**config.mk**
```make
export PLATFORM = ihp-sg13g2
export DESIGN_NAME = pc_sequencer_flat
export DESIGN_NICKNAME = d
export VERILOG_FILES = /design/src/rtl/pc_sequencer_if.sv /design/src/rtl/pc_sequencer.sv /design/src/flat_wrapper.sv
export SDC_FILE = /design/constraint.sdc
export NUM_CORES = 1
export LEC_CHECK = 0
export BUFFER_PORTS_ARGS = -buffer_cell sg13g2_buf_2
export CAP_MARGIN = 15
export CELL_PAD_IN_SITES_DETAIL_PLACEMENT = 1
export CELL_PAD_IN_SITES_GLOBAL_PLACEMENT = 2
export CORE_MARGIN = 20
export CORE_UTILIZATION = 32
export DETAILED_ROUTE_END_ITERATION = 12
export GPL_TIMING_DRIVEN = 1
export MAX_ROUTING_LAYER = Metal4
export PLACE_DENSITY_LB_ADDON = 0.1
export RECOVER_POWER = 25
export REMOVE_ABC_BUFFERS = 1
export SYNTH_ARGS = -nofsm -noshare
export SYNTH_HDL_FRONTEND = slang
export SYNTH_SLANG_ARGS = --single-unit
```
**constraint.sdc**
```tcl
create_clock -name clk -period 1.6 [get_ports clk]
set_input_delay 0.16 -clock clk [delete_from_list [all_inputs] [get_ports clk]]
set_output_delay 0.16 -clock clk [all_outputs]
set_load 0.05 [all_outputs]
```
**src/rtl/pc_sequencer_if.sv**
```systemverilog
// Fetch-side bundle between the PC sequencer (master) and the hazard/branch logic plus IF stage (slave).
interface pc_sequencer_if #(
  parameter int PC_WIDTH = 6
);
  logic                stall;
  logic                branch_taken;
  logic [PC_WIDTH-1:0] branch_target;
  logic                jump;
  logic [PC_WIDTH-1:0] jump_target;
  logic                halt;
  logic [PC_WIDTH-1:0] PC;
  logic                IF_Flush;
  logic                fetch_valid;
  logic [7:0]          redirect_count;

  modport master (
    input  stall, branch_taken, branch_target, jump, jump_target, halt,
    output PC, IF_Flush, fetch_valid, redirect_count
  );

  modport slave (
    output stall, branch_taken, branch_target, jump, jump_target, halt,
    input  PC, IF_Flush, fetch_valid, redirect_count
  );
endinterface

```
**src/rtl/pc_sequencer.sv**
```systemverilog
// Program counter sequencer: step, stall, branch/jump redirect with wrong-path squash, sticky halt.
// Optional build macro BRANCH_DELAY_SLOT_EN: the fetch at a redirect is a delay slot and is not squashed.
module pc_sequencer #(
  parameter int PC_WIDTH     = 6,
  parameter int RESET_PC     = 0,
  parameter int PC_STEP      = 4,
  parameter int FLUSH_CYCLES = 1
) (
  input  logic           clk,
  input  logic           reset,
  pc_sequencer_if.master io_fetch
);

  localparam int CNT_W = (FLUSH_CYCLES > 1) ? $clog2(FLUSH_CYCLES) : 1;

  typedef enum logic [1:0] {
    S_RUN    = 2'd0,
    S_FLUSH  = 2'd1,
    S_HALTED = 2'd2
  } state_e;

  state_e              r_state;
  logic [PC_WIDTH-1:0] r_pc;
  logic [CNT_W-1:0]    r_flush_cnt;
  logic [7:0]          r_redirect_count;

  state_e              w_state_nxt;
  logic [PC_WIDTH-1:0] w_pc_nxt;
  logic [CNT_W-1:0]    w_flush_cnt_nxt;
  logic [7:0]          w_redirect_count_nxt;

  logic                w_halted;
  logic                w_redirect;
  logic [PC_WIDTH-1:0] w_target_raw;
  logic [PC_WIDTH-1:0] w_target;
  logic                w_if_flush;

  assign w_halted     = (r_state == S_HALTED);
  assign w_redirect   = (io_fetch.branch_taken | io_fetch.jump) & ~w_halted;
  assign w_target_raw = io_fetch.branch_taken ? io_fetch.branch_target : io_fetch.jump_target;
  // Targets are word aligned regardless of what ID hands us.
  assign w_target     = {w_target_raw[PC_WIDTH-1:2], 2'b00};

  // NOTE: non-blocking assignments so every register samples pre-edge values, independent of statement order.
  always_ff @(posedge clk) begin
    if (reset) begin
      r_state          <= S_RUN;
      r_pc             <= PC_WIDTH'(RESET_PC);
      r_flush_cnt      <= '0;
      r_redirect_count <= '0;
    end else begin
      r_state          <= w_state_nxt;
      r_pc             <= w_pc_nxt;
      r_flush_cnt      <= w_flush_cnt_nxt;
      r_redirect_count <= w_redirect_count_nxt;
    end
  end

`ifndef BRANCH_DELAY_SLOT_EN
  localparam logic [CNT_W-1:0] FLUSH_LOAD = CNT_W'(FLUSH_CYCLES - 1);
`endif

  // NOTE: every signal gets a default first so no path through this block can infer a latch.
  always_comb begin
    w_state_nxt          = r_state;
    w_pc_nxt             = r_pc;
    w_flush_cnt_nxt      = (r_flush_cnt != '0) ? r_flush_cnt - 1'b1 : r_flush_cnt;
    w_redirect_count_nxt = r_redirect_count;

    if (w_halted) begin
      w_flush_cnt_nxt = r_flush_cnt;
    end else if (io_fetch.halt) begin
      w_state_nxt = S_HALTED;
    end else if (w_redirect) begin
      // Redirect overrides stall: a held wrong-path PC would refetch squashed code.
      w_pc_nxt = w_target;
      if (r_redirect_count != 8'hFF) begin
        w_redirect_count_nxt = r_redirect_count + 8'd1;
      end
`ifndef BRANCH_DELAY_SLOT_EN
      w_flush_cnt_nxt = FLUSH_LOAD;
      w_state_nxt     = (FLUSH_CYCLES > 1) ? S_FLUSH : S_RUN;
`endif
    end else begin
      if (!io_fetch.stall) begin
        w_pc_nxt = r_pc + PC_WIDTH'(PC_STEP);
      end
      if (r_state == S_FLUSH && w_flush_cnt_nxt == '0) begin
        w_state_nxt = S_RUN;
      end
    end
  end

`ifdef BRANCH_DELAY_SLOT_EN
  assign w_if_flush = reset | w_halted;
`else
  assign w_if_flush = reset | w_halted | w_redirect | (r_flush_cnt != '0);
`endif

  assign io_fetch.PC             = r_pc;
  assign io_fetch.IF_Flush       = w_if_flush;
  assign io_fetch.fetch_valid    = ~w_if_flush & ~io_fetch.stall & ~w_halted;
  assign io_fetch.redirect_count = r_redirect_count;

endmodule

```
**src/flat_wrapper.sv**
```systemverilog
// flat-port wrapper written by rule: the top's interface ports become plain ports
module pc_sequencer_flat 
#(
  parameter int PC_WIDTH     = 6,
  parameter int RESET_PC     = 0,
  parameter int PC_STEP      = 4,
  parameter int FLUSH_CYCLES = 1
)
  (clk, reset, io_fetch_stall, io_fetch_branch_taken, io_fetch_branch_target, io_fetch_jump, io_fetch_jump_target, io_fetch_halt, io_fetch_PC, io_fetch_IF_Flush, io_fetch_fetch_valid, io_fetch_redirect_count);
  pc_sequencer_if #(.PC_WIDTH(PC_WIDTH)) io_fetch_i ();
  input  logic clk;
  input  logic reset;
  input wire logic [$bits(io_fetch_i.stall)-1:0] io_fetch_stall;
  input wire logic [$bits(io_fetch_i.branch_taken)-1:0] io_fetch_branch_taken;
  input wire logic [$bits(io_fetch_i.branch_target)-1:0] io_fetch_branch_target;
  input wire logic [$bits(io_fetch_i.jump)-1:0] io_fetch_jump;
  input wire logic [$bits(io_fetch_i.jump_target)-1:0] io_fetch_jump_target;
  input wire logic [$bits(io_fetch_i.halt)-1:0] io_fetch_halt;
  output wire logic [$bits(io_fetch_i.PC)-1:0] io_fetch_PC;
  output wire logic [$bits(io_fetch_i.IF_Flush)-1:0] io_fetch_IF_Flush;
  output wire logic [$bits(io_fetch_i.fetch_valid)-1:0] io_fetch_fetch_valid;
  output wire logic [$bits(io_fetch_i.redirect_count)-1:0] io_fetch_redirect_count;
  assign io_fetch_i.stall = io_fetch_stall;
  assign io_fetch_i.branch_taken = io_fetch_branch_taken;
  assign io_fetch_i.branch_target = io_fetch_branch_target;
  assign io_fetch_i.jump = io_fetch_jump;
  assign io_fetch_i.jump_target = io_fetch_jump_target;
  assign io_fetch_i.halt = io_fetch_halt;
  assign io_fetch_PC = io_fetch_i.PC;
  assign io_fetch_IF_Flush = io_fetch_i.IF_Flush;
  assign io_fetch_fetch_valid = io_fetch_i.fetch_valid;
  assign io_fetch_redirect_count = io_fetch_i.redirect_count;
  pc_sequencer #(.PC_WIDTH(PC_WIDTH), .RESET_PC(RESET_PC), .PC_STEP(PC_STEP), .FLUSH_CYCLES(FLUSH_CYCLES)) u_core (.clk(clk), .reset(reset), .io_fetch(io_fetch_i));
endmodule
```
* After elaboration in Yosys (flattened, before gate mapping) *
Index checks and enable logic that the tools add are counted.

word-level totals
  input port bits = 18
  word-level logic and storage cells = 37
  output and inout bits = 16
  flip-flop bits (word level) = 17

operators by class
  multiplexer cells = 9
  equality and inequality tests = 4
  reductions and logical operators = 5
  bitwise operators = 12
  add/subtract/negate cells = 3

operators by type and width
  cell                                            number
  two-way mux 6 bit                               3
  adder 8 x 1 -> 8 bit (second input constant)    1
  != test 8 bit (second input constant)           1
  adder 6 x 3 -> 6 bit (second input constant)    1
  two-way mux 2 bit                               3
  NOT 1 bit                                       5
  bitwise OR 1 bit                                4
  AND reduction 4 bit                             1
  bitwise AND 1 bit                               3
  two-way mux 1 bit                               3
  AND reduction 3 bit                             1
  nonzero test 3 bit                              1
  == test 2 x 1 -> 1 bit (second input constant)  1
  == test 2 bit (second input constant)           1
  != test 2 x 1 -> 1 bit (second input constant)  1
  AND reduction 2 bit                             1
  logical AND 1 bit                               1
  subtractor 1 bit (second input constant)        1

* Logic depth before layout (Yosys ltp) *
Gate-level depths: netlist of run 1.

  depth after elaboration = 8
  mapped depth = 4
  mapped depth without buffers = 4

* Worst setup path before layout of run 1 *
OpenSTA, ideal clock, no wires.

  kind = input to output
  start point = input reset
  end point = output io_fetch_fetch_valid
  cell stages on the path = 3
  data required time = 1.440 ns
  data arrival time = 0.921 ns
  setup slack = 0.519 ns
  path buffers = 1
  cells stage by stage = buf_1 > or3_2 > nor2_1

between the ends
  longest elaborated chain between the ends = 6

ends and longest elaborated chain
  item                             line                 text
  from (decl)                      flat_wrapper.sv:12   input logic reset;
  bitwise OR 1 bit (3 in series)   pc_sequencer.sv:97   assign w_if_flush = reset | w_halted | w_redirect | (r_flush_cnt != '0);
  via io_fetch_IF_Flush            flat_wrapper.sv:20   output wire logic [$bits(io_fetch_i.IF_Flush)-1:0] io_fetch_IF_Flush;
  NOT 1 bit                        pc_sequencer.sv:102  assign io_fetch.fetch_valid = ~w_if_flush & ~io_fetch.stall & ~w_halted;
  bitwise AND 1 bit (2 in series)  pc_sequencer.sv:102
  to (decl)                        flat_wrapper.sv:21   output wire logic [$bits(io_fetch_i.fetch_valid)-1:0] io_fetch_fetch_valid;

The timed path passes the listed nets, and every way through them passes these cells.

* Worst setup path in the final report of run 1 *
  start point = register u_core.r_redirect_count[6] (netlist: u_core.io_fetch.redirect_count[6])
  end point = register u_core.r_redirect_count[3] (netlist: u_core.io_fetch.redirect_count[3])

between the ends
  longest elaborated chain between the ends = 2

ends and longest elaborated chain
  item                           line                text
  from (decl)                    pc_sequencer.sv:25  logic [7:0] r_redirect_count;
  from (signal assigned)         pc_sequencer.sv:55  r_redirect_count <= w_redirect_count_nxt;
  != test 8 bit                  pc_sequencer.sv:77  if (r_redirect_count != 8'hFF) begin
  AND reduction 4 bit (no line)  n/a

Every way passes these cells.
A chain may end at the register's enable or synchronous reset.

==> impl_metrics.json, run 1 <==
{
  "outcome": "finished, final reports clean",
  "final_nets": 159,
  "dp_hpwl_um": 2730,
  "peakVddDrop_uv": 1300,
  "drtPass1Iterations": 3,
  "power_density_mw_per_mm2": 363,
  "synth_top_area_share_pct": 43.1,
  "drv_cap": 0,
  "regToRegEndpoint": "u_core.io_fetch.redirect_count[3]",
  "ios": 34,
  "post_cts_resized": 0,
  "holdPathStages": 2,
  "synth_most_common_cell": "dfrbpq_1",
  "cts.sinks": 13,
  "crit_fanout": 7,
  "die-height_um": 108,
  "wl_um": 3270,
  "slowest_stage": "dfrbpq_1",
  "start_kind": "register",
  "drtIter0Drc": 28,
  "synth_area_per_cell_um2": 15.1,
  "avgViaCountPerCell": 5.54,
  "r2r_cells": 4,
  "worstPathCellList": "and4_1 > a221oi_1 > nand4_1 > mux2_1",
  "maxSlewViolCount": 0,
  "rows": 17,
  "cp_slowest_stage_delay_ns": 0.26,
  "clkTransAtPathRegs_ns": 0.09,
  "port_buffers": 27,
  "antenna_left": 0,
  "cts_tree": "done",
  "period_needed_ns": 1.07,
  "grt_pass1_vias": 845,
  "grt_max_degree": 9,
  "holdBufCountCts": 0,
  "gp_congestion": 0.623,
  "cts_inserted_buffers": 3,
  "syn_area_mm2": 0.00148,
  "synth.distinct_cells": 24,
  "vias": 775,
  "synth-seq-area-share_pct": 43.1,
  "whs_endpoint": "u_core.r_state[1]",
  "wl_metal3_um": 1660,
  "holdWs_ns": 0.139,
  "yosysWarnings": 1,
  "max-clock-path-buffers": 2,
  "grt_pass1_wl_um": 5160,
  "antenna_found_initial": 0,
  "diodes": 0,
  "taps": 0,
  "required_ns": 1.67,
  "worst_clock_skew_ns": 0.00897,
  "rsz0062_at_grt": "no",
  "yosysTopAreaCell": "dfrbpq_1",
  "drc": 0,
  "fin_util_pct": 42.0,
  "synth.area.top_cells": "dfrbpq_1 43%, mux2_1 8.6%, a21oi_1 5.5%",
  "ys_seq_elements": 13,
  "fanout_violations": 0,
  "fmax_mhz": 934,
  "core-area_mm2": 0.00435,
  "pre_cts_slack_ns": 0.532,
  "htreeDepth": 1,
  "wl_per_cell_um": 23.4,
  "cts_root_buffer": "buf_2",
  "drt-metal2-wl_um": 1600,
  "synth_top_flop_cell": "dfrbpq_1",
  "worst_slack_ns": 0.529,
  "path_class": "register to register",
  "dieArea_mm2": 0.0117,
  "finalHoldViolCount": 0,
  "insertion_delay_ns": 0.18,
  "track_usage_pct": 5.80,
  "tightest_slew_ns": 0.240,
  "postCtsSetupRepairBufs": 0,
  "endpoint_kind": "register",
  "power.total_uw": 662,
  "gr-total-overflow": 0,
  "worstHoldStart": "reset",
  "regToRegSetupSlack_ns": 0.53,
  "die_x_um": 108,
  "wl_metal4_um": 7,
  "synth_common_cells": "13 x dfrbpq_1, 10 x nor2_1, 9 x a21oi_1",
  "post-route-period-util_pct": 66.9,
  "drive_gt1_share_pct": 18.6,
  "setup_viol": 0,
  "synthCells": 98,
  "critPathArrivalTime_ns": 1.14,
  "relSlewSlack_pct": 90.4,
  "worst_hold_path_type": "input pin to register",
  "crit-reg2reg-launch": "u_core.io_fetch.redirect_count[6]",
  "syn2layout_area_growth_pct": 23.6,
  "start_util_pct": 34.0,
  "leakagePower_nw": 148,
  "finalSetupTns_ns": 0
}
## through the flow
stage	cell area, um^2	instances
finish	1830	140
global route	1830	140
CTS	1830	140
detailed placement	1800	136
global placement	1800	136
floorplan	1540	107
## how the worst max path moves through the flow
stage | startpoint | to | cells after the start
after CTS | u_core.io_fetch.redirect_count[6] | u_core.io_fetch.redirect_count[3] | 4
after detailed placement | io_fetch_branch_taken | u_core.io_fetch.redirect_count[3] | 5
after floorplan | u_core.io_fetch.redirect_count[6] | u_core.io_fetch.redirect_count[3] | 4
after global routing | u_core.io_fetch.redirect_count[6] | u_core.io_fetch.redirect_count[3] | 4
final | u_core.io_fetch.redirect_count[6] | u_core.io_fetch.redirect_count[3] | 4
after global placement | io_fetch_branch_taken | u_core.io_fetch.redirect_count[3] | 5
## cell type report
| type | instances | area [um^2] |
|---|---|---|
| clock buffers | 3 | 27.2 |
| clock inverters | 1 | 5.44 |
| fillers | 338 | 2520 |
| inverters | 5 | 27.2 |
| multi-input cells | 74 | 769 |
| flip-flops and latches | 13 | 637 |
| tie cells | 15 | 109 |
| repair buffers | 29 | 250 |
## per-layer routing
layer | up-vias | share of wire [%] | GRT usage [%]
Metal2 | 352 | 49 | 9.79
Metal5 | - | 0 | -
Metal3 | 2 | 51 | 7.16
Metal1 | 421 | - | -
Metal4 | 0 | 0.21 | 0
## sequential cells by signal, summed over array words and instances (netlist names)
name / cells
u_core.io_fetch.redirect_count: 8
u_core.io_fetch.PC: 4
u_core.r_state: 1
## critical path, delay by kind of cell, from the launching register on
kind	cells	cell delay, ns
compound gates	1	0.23
flops	1	0.26
mux	1	0.16
simple gates	2	0.30
## logic make-up after synthesis
group | synth area share [%]
other cells | 0.983
flops | 43.1
simple gates | 31.1
buf+inv | 3.81
compound gates | 12.4
mux | 8.60
## placed cells by master, fill, tap and decap left out
cell,Yosys,routed
buf_2,0,25
and2_1,5,5
a21o_1,1,1
buf_1,4,7
dfrbpq_1,13,13
and3_1,2,2
nand4_1,2,2
a22oi_1,1,1
and4_1,4,4
a221oi_1,1,1
a21oi_1,9,9
nand2b_1,3,3
nor3_1,6,6
mux2_1,7,7
or4_1,1,1
or2_1,3,3
nand3_1,4,4
nand2_1,1,1
nor2b_1,6,6
tiehi,1,13
tielo,1,2
inv_1,5,6
nor2_1,10,10
o21ai_1,7,7
or3_2,1,1
## power by group
part,internal [mW],total [mW],switching (mW)
clock network,0.0398,0.114,0.0736
registers,0.447,0.455,0.00844
logic,0.0352,0.0931,0.0579
total,0.522,0.662,0.140
No activity file was read; power rests on OpenSTA's default activity.
==> inputs of run 2 (changes only) <==
Settings changed: ABC_AREA from default to 1, CORE_ASPECT_RATIO from default to 0.75, CORE_UTILIZATION 32 to 26.
Clock period 1.6 ns to 0.95 ns, I/O delays scaled along.
==> run 2 against run 1 <==
Compared with the run above: the run now ends with negative setup slack unresolved; wire length is 13% higher; largest cell class unchanged; combinational power is 140% higher; flip-flop and latch count stayed put; final cell count is 25% higher; synthesized cell count is 9.2% higher; critical path depth is 3 higher; first-iteration DRC count is 18% lower; synthesized area is 1.8% lower; count of clock-buffer cells in the layout stayed put.
==> impl_metrics.json, run 2 <==
{
  "outcome": "finished, violations left",
  "violations": "negative setup slack",
  "final_cell_mix": "28 x buf_1, 25 x buf_2, 14 x nand3_1, 13 x inv_1, 13 x tiehi",
  "cts.sinks": 13,
  "pre_cts_slack_ns": -0.0885,
  "relSlewSlack_pct": 91.3,
  "cts_tree": "done",
  "drtIter0Drc": 23,
  "post-route-period-util_pct": 110,
  "required_ns": 1.00,
  "start_util_pct": 27.9,
  "period_needed_ns": 1.05,
  "grt_pass1_wl_um": 5950,
  "dp_hpwl_um": 3050,
  "insertion_delay_ns": 0.18,
  "grt_pass1_vias": 964,
  "maxSlewViolCount": 0,
  "synth.distinct_cells": 21,
  "final_common_cell": "buf_1",
  "yosysTopAreaCell": "dfrbpq_1",
  "crit_buf_inv": 1,
  "largest_reg_flops": 8,
  "grt_max_degree": 9,
  "avgViaCountPerCell": 4.83,
  "cts_inserted_buffers": 3,
  "core-area_mm2": 0.00520,
  "power.total_mw": 1.24,
  "gp_congestion": 0.631,
  "setup_viol": 8,
  "synth_top_flop_cell": "dfrbpq_1",
  "die_x_um": 126,
  "synth.area.top_cells": "dfrbpq_1 44%, nand3_1 8.8%, a21oi_1 6.9%",
  "rsz0062_at_grt": "yes",
  "synth_area_per_cell_um2": 13.5,
  "vias": 846,
  "fmax_mhz": 954,
  "critPathArrivalTime_ns": 1.10,
  "start_kind": "register",
  "synth_top_area_share_pct": 43.9,
  "multiInputGateArea_um2": 708,
  "endpoint_kind": "register",
  "antenna_found_initial": 0,
  "dieArea_mm2": 0.0132,
  "holdBufCountCts": 0,
  "drv_cap": 0,
  "regArea_um2": 639,
  "wl_per_cell_um": 21.2,
  "worst_slack_ns": -0.0987,
  "track_usage_pct": 5.76,
  "antenna_left": 0,
  "worstPathCellList": "nand3_1 > nor3_2 > nand3_1 > nand2_2 > buf_2 > nand3_1 > a21oi_1",
  "holdWs_ns": 0.138,
  "drc": 0,
  "max-clock-path-buffers": 2,
  "finalHoldViolCount": 0,
  "critPathMostFrequentCell": "nand3_1",
  "peakVddDrop_uv": 2710,
  "tightest_slew_ns": 0.219,
  "synthXorXnorAreaFrac_pct": 5.01,
  "synthCells": 107,
  "gr-total-overflow": 0,
  "power_density_mw_per_mm2": 605,
  "rows": 16,
  "drive_gt1_share_pct": 24.0,
  "fanout_violations": 0,
  "cp_slowest_stage_delay_ns": 0.20,
  "leakagePower_nw": 185,
  "worst_clock_skew_ns": 0.00377,
  "synth-seq-area-share_pct": 43.9,
  "die-height_um": 105,
  "synth-compound-area-share_pct": 13.9,
  "syn_area_mm2": 0.00145,
  "path_class": "register to register",
  "taps": 0,
  "diodes": 0,
  "slowest_stage": "dfrbpq_2",
  "final_nets": 194,
  "crit_fanout": 4,
  "syn2layout_area_growth_pct": 41.6,
  "cts_root_buffer": "buf_4",
  "ios": 34,
  "drtPass1Iterations": 4,
  "fill_cells": 412,
  "synth_common_cells": "14 x inv_1, 14 x nand3_1, 13 x dfrbpq_1, 13 x nor2_1, 11 x a21oi_1",
  "htreeDepth": 1,
  "worst_hold_path_type": "input pin to register",
  "ys_seq_elements": 13,
  "clkTransAtPathRegs_ns": 0.05,
  "yosysWarnings": 1,
  "yosys.area_share.simple_pct": 28.3,
  "wl_um": 3710,
  "synthMuxAreaShare_pct": 0,
  "port_buffers": 27,
  "synth_comb_area_leader": "simple AND/OR/NAND/NOR gates",
  "cp_top_family": "simple AND/OR/NAND/NOR gates"
}
[run 2: cell types whose count changed in the layout (fill, tap and decap cells not counted), sizes merged, moves of 5 or more]
cell   before  now
nor3        6    1
and2        5    0
nand2       1   11
inv         6   15
nand3       4   14
buf        32   58
mux2        7    0
[run 2: cells by family (layout without fill, tap and decap cells)]
group                  count (synthesis)  after routing
AND/OR/NAND/NOR                       48             48
XOR/XNOR                               5              5
other                                  2             15
buffers and inverters                 18             73
AO/OA/AOI/OAI                         21             21
flip-flops                            13             13
[run 2: power breakdown]
part | total (mW) | internal [mW] | switching [mW]
clock network | 0.241 | 0.120 | 0.121
registers | 0.779 | 0.769 | 0.00928
logic | 0.221 | 0.0782 | 0.143
[run 2: repair_timing]
action / 4_1_cts / 5_1_grt
gates resized for setup: 2 / 8
gates cloned: 0 / 0
pin swaps: 2 / 6
endpoints found under the setup margin: 8 / 12
setup buffers: 6 / 2
hold endpoints to repair: 0 / 0
[run 2: layout make-up]
| type | count | share of cell area [%] |
|---|---|---|
| multi-input combinational | 74 | 34.5 |
| tie | 15 | 5.31 |
| clock buffer | 3 | 2.12 |
| timing repair buffer | 55 | 22.8 |
| sequential | 13 | 31.1 |
| clock inverter | 1 | 0.265 |
| inverter | 14 | 3.89 |
[run 2: routing by layer]
metal	up-vias	share of wire (%)	wire length (um)	global-route usage (%)
Metal4	0	0.16	6	0
Metal5	-	0	0	-
Metal3	2	47	1740	7.06
Metal1	480	-	-	-
Metal2	364	53	1960	9.80
[run 2: per-stage QoR]
step	util (%)	area (um^2)	TNS, ns	cells
final	39.5	2050	-0.638	175
after CTS	38.7	2010	-0.354	173
after floorplan	-	1510	-1.81	116
after global placement	36.5	1900	-0.186	163
after global routing	39.5	2050	-1.45	175
after detailed placement	36.5	1900	-0.404	163
[run 2: worst register-to-register path, stage by stage, from the launching register on]
cell	delay, ns
dfrbpq_2	0.20
nand3_1	0.13
nor3_2	0.16
nand3_1	0.12
nand2_2	0.08
buf_2	0.10
nand3_1	0.07
a21oi_1	0.07
[run 2: worst paths after layout]
| kind | startpoint | slack (ns) | end | depth (start not counted) |
|---|---|---|---|---|
| hold reg to reg | u_core.io_fetch.PC[3] | 0.33 | u_core.io_fetch.PC[3] | 2 |
| setup / recovery | u_core.io_fetch.redirect_count[0] | -0.1 | u_core.io_fetch.redirect_count[4] | 7 |
| setup reg to reg | u_core.io_fetch.redirect_count[0] | -0.1 | u_core.io_fetch.redirect_count[4] | 7 |
| hold / removal | io_fetch_halt | 0.14 | u_core.r_state[1] | 3 |
==> inputs of run 3 (changes only) <==
Settings changed: CORE_ASPECT_RATIO 0.75 to default, CORE_UTILIZATION 26 to 29.
Clock period 0.95 ns to 1.1 ns, I/O delays scaled along.
==> run 3 against run 2 <==
Compared with the run above: the run now ends clean; global-route usage shrank 0.45 points; sequential power down 14%; core utilization grew 2.8 points; combinational power shrank 22%; clock power down 13%; largest cell class unchanged.
==> impl_metrics.json, run 3 (synthesis results as in run 2) <==
{
  "outcome": "finished, final reports clean",
  "gp_congestion": 0.636,
  "largest_reg_flops": 8,
  "grt_max_degree": 9,
  "htreeDepth": 1,
  "power.total_mw": 1.05,
  "tightest_slew_ns": 0.227,
  "wl_metal4_um": 6,
  "worst_hold_path_type": "input pin to register",
  "place_inst": 151,
  "maxSlewViolCount": 0,
  "die-height_um": 111,
  "cts_root_buffer": "buf_4",
  "period_needed_ns": 1.02,
  "finalHoldViolCount": 0,
  "post-route-period-util_pct": 92.4,
  "diodes": 0,
  "dpl_cell_area_mm2": 0.00181,
  "drtPass1Iterations": 4,
  "peakVddDrop_uv": 7160,
  "final_nets": 179,
  "die_x_um": 111,
  "wl_um": 3320,
  "ios": 34,
  "cts_inserted_buffers": 3,
  "port_buffers": 27,
  "relSlewSlack_pct": 91.0,
  "worst_slack_ns": 0.0841,
  "rsz0062_at_grt": "yes",
  "avgViaCountPerCell": 4.88,
  "start_util_pct": 32.2,
  "critPathArrivalTime_ns": 1.07,
  "vias": 781,
  "fin_util_pct": 42.3,
  "path_class": "register to register",
  "wl_metal3_um": 1640,
  "insertion_delay_ns": 0.18,
  "drc": 0,
  "endpoint_kind": "register",
  "clkTransAtPathRegs_ns": 0.05,
  "dp_hpwl_um": 2720,
  "drive_gt1_share_pct": 20.0,
  "crit_fanout": 4,
  "antenna_left": 0,
  "final_cell_count_no_fill": 160,
  "start_kind": "register",
  "crit_buf_inv": 1,
  "core-area_mm2": 0.00450,
  "final_cell_mix": "24 x buf_2, 15 x inv_1, 15 x buf_1, 14 x nand3_1",
  "drv_cap": 0,
  "worst_clock_skew_ns": 0.00701,
  "cts.sinks": 13,
  "critPathMostFrequentCell": "nand3_1",
  "max-clock-path-buffers": 2,
  "worstHoldStart": "io_fetch_halt",
  "syn2layout_area_growth_pct": 31.4,
  "antenna_found_initial": 0,
  "leakagePower_nw": 152,
  "drtIter0Drc": 21,
  "track_usage_pct": 5.32,
  "fanout_violations": 0,
  "taps": 0,
  "final_common_cell": "buf_2",
  "fin_area_mm2": 0.00191,
  "rows": 17,
  "crit-reg2reg-launch": "u_core.io_fetch.redirect_count[0]",
  "grt_pass1_vias": 838,
  "gr-total-overflow": 0,
  "wl_per_cell_um": 20.7,
  "drt-metal2-wl_um": 1670,
  "setup_viol": 0,
  "cts_tree": "done",
  "worstPathCellList": "nand3_1 > nor3_2 > nand3_1 > nand2_2 > buf_8 > nand3_1 > a21oi_1",
  "required_ns": 1.15,
  "grt_pass1_wl_um": 5210,
  "dieArea_mm2": 0.0123,
  "slowest_stage": "dfrbpq_1",
  "fmax_mhz": 984,
  "finalSetupTns_ns": 0,
  "cp_top_family": "simple AND/OR/NAND/NOR gates",
  "pre_cts_slack_ns": 0.00850,
  "cp_slowest_stage_delay_ns": 0.19,
  "power_density_mw_per_mm2": 552,
  "startpoint": "u_core.io_fetch.redirect_count[0]",
  "holdWs_ns": 0.125
}
==> run 3: area by class of cell <==
class / count / area, um^2
tie: 15 / 109
clock buffer: 3 / 43.5
clock inverter: 1 / 5.44
multi-input combinational: 74 / 684
timing repair buffer: 40 / 350
inverter: 14 / 76.2
sequential: 13 / 637
fill: 355 / 2600
==> run 3: worst register-to-register path: cells and delay by family, from the launching register on <==
| kind | cells | stage delay, ns |
|---|---|---|
| AOI/OAI and AO/OA | 1 | 0.08 |
| buffers and inverters | 1 | 0.09 |
| DFF | 1 | 0.19 |
| and+or+nand+nor | 5 | 0.54 |
==> run 3: power breakdown <==
part,switching (mW),internal (mW),total [mW]
sequential,0.00764,0.663,0.671
combinational,0.114,0.0580,0.173
clock,0.105,0.104,0.209
==> run 3: path summary, 6_finish.rpt <==
| path | slack (ns) | depth (start not counted) | endpoint |
|---|---|---|---|
| hold / removal | 0.12 | 3 | u_core.r_state[1] |
| setup / recovery | 0.08 | 7 | u_core.io_fetch.redirect_count[4] |
| hold reg to reg | 0.32 | 2 | u_core.io_fetch.PC[3] |
| setup reg to reg | 0.08 | 7 | u_core.io_fetch.redirect_count[4] |
==> run 3: timing repair <==
action	CTS	global route
setup endpoints to repair	1	8
cloned	0	0
pin swaps	1	3
setup buffers	1	4
gates resized for setup	0	1
hold buffers	0	0
==> run 3: per-layer routing <==
layer	up-vias	part of all wire [%]	global-route usage, %
Metal3	2	49	6.83
Metal5	-	0	-
Metal1	449	-	-
Metal4	0	0.18	0
Metal2	330	50	8.61
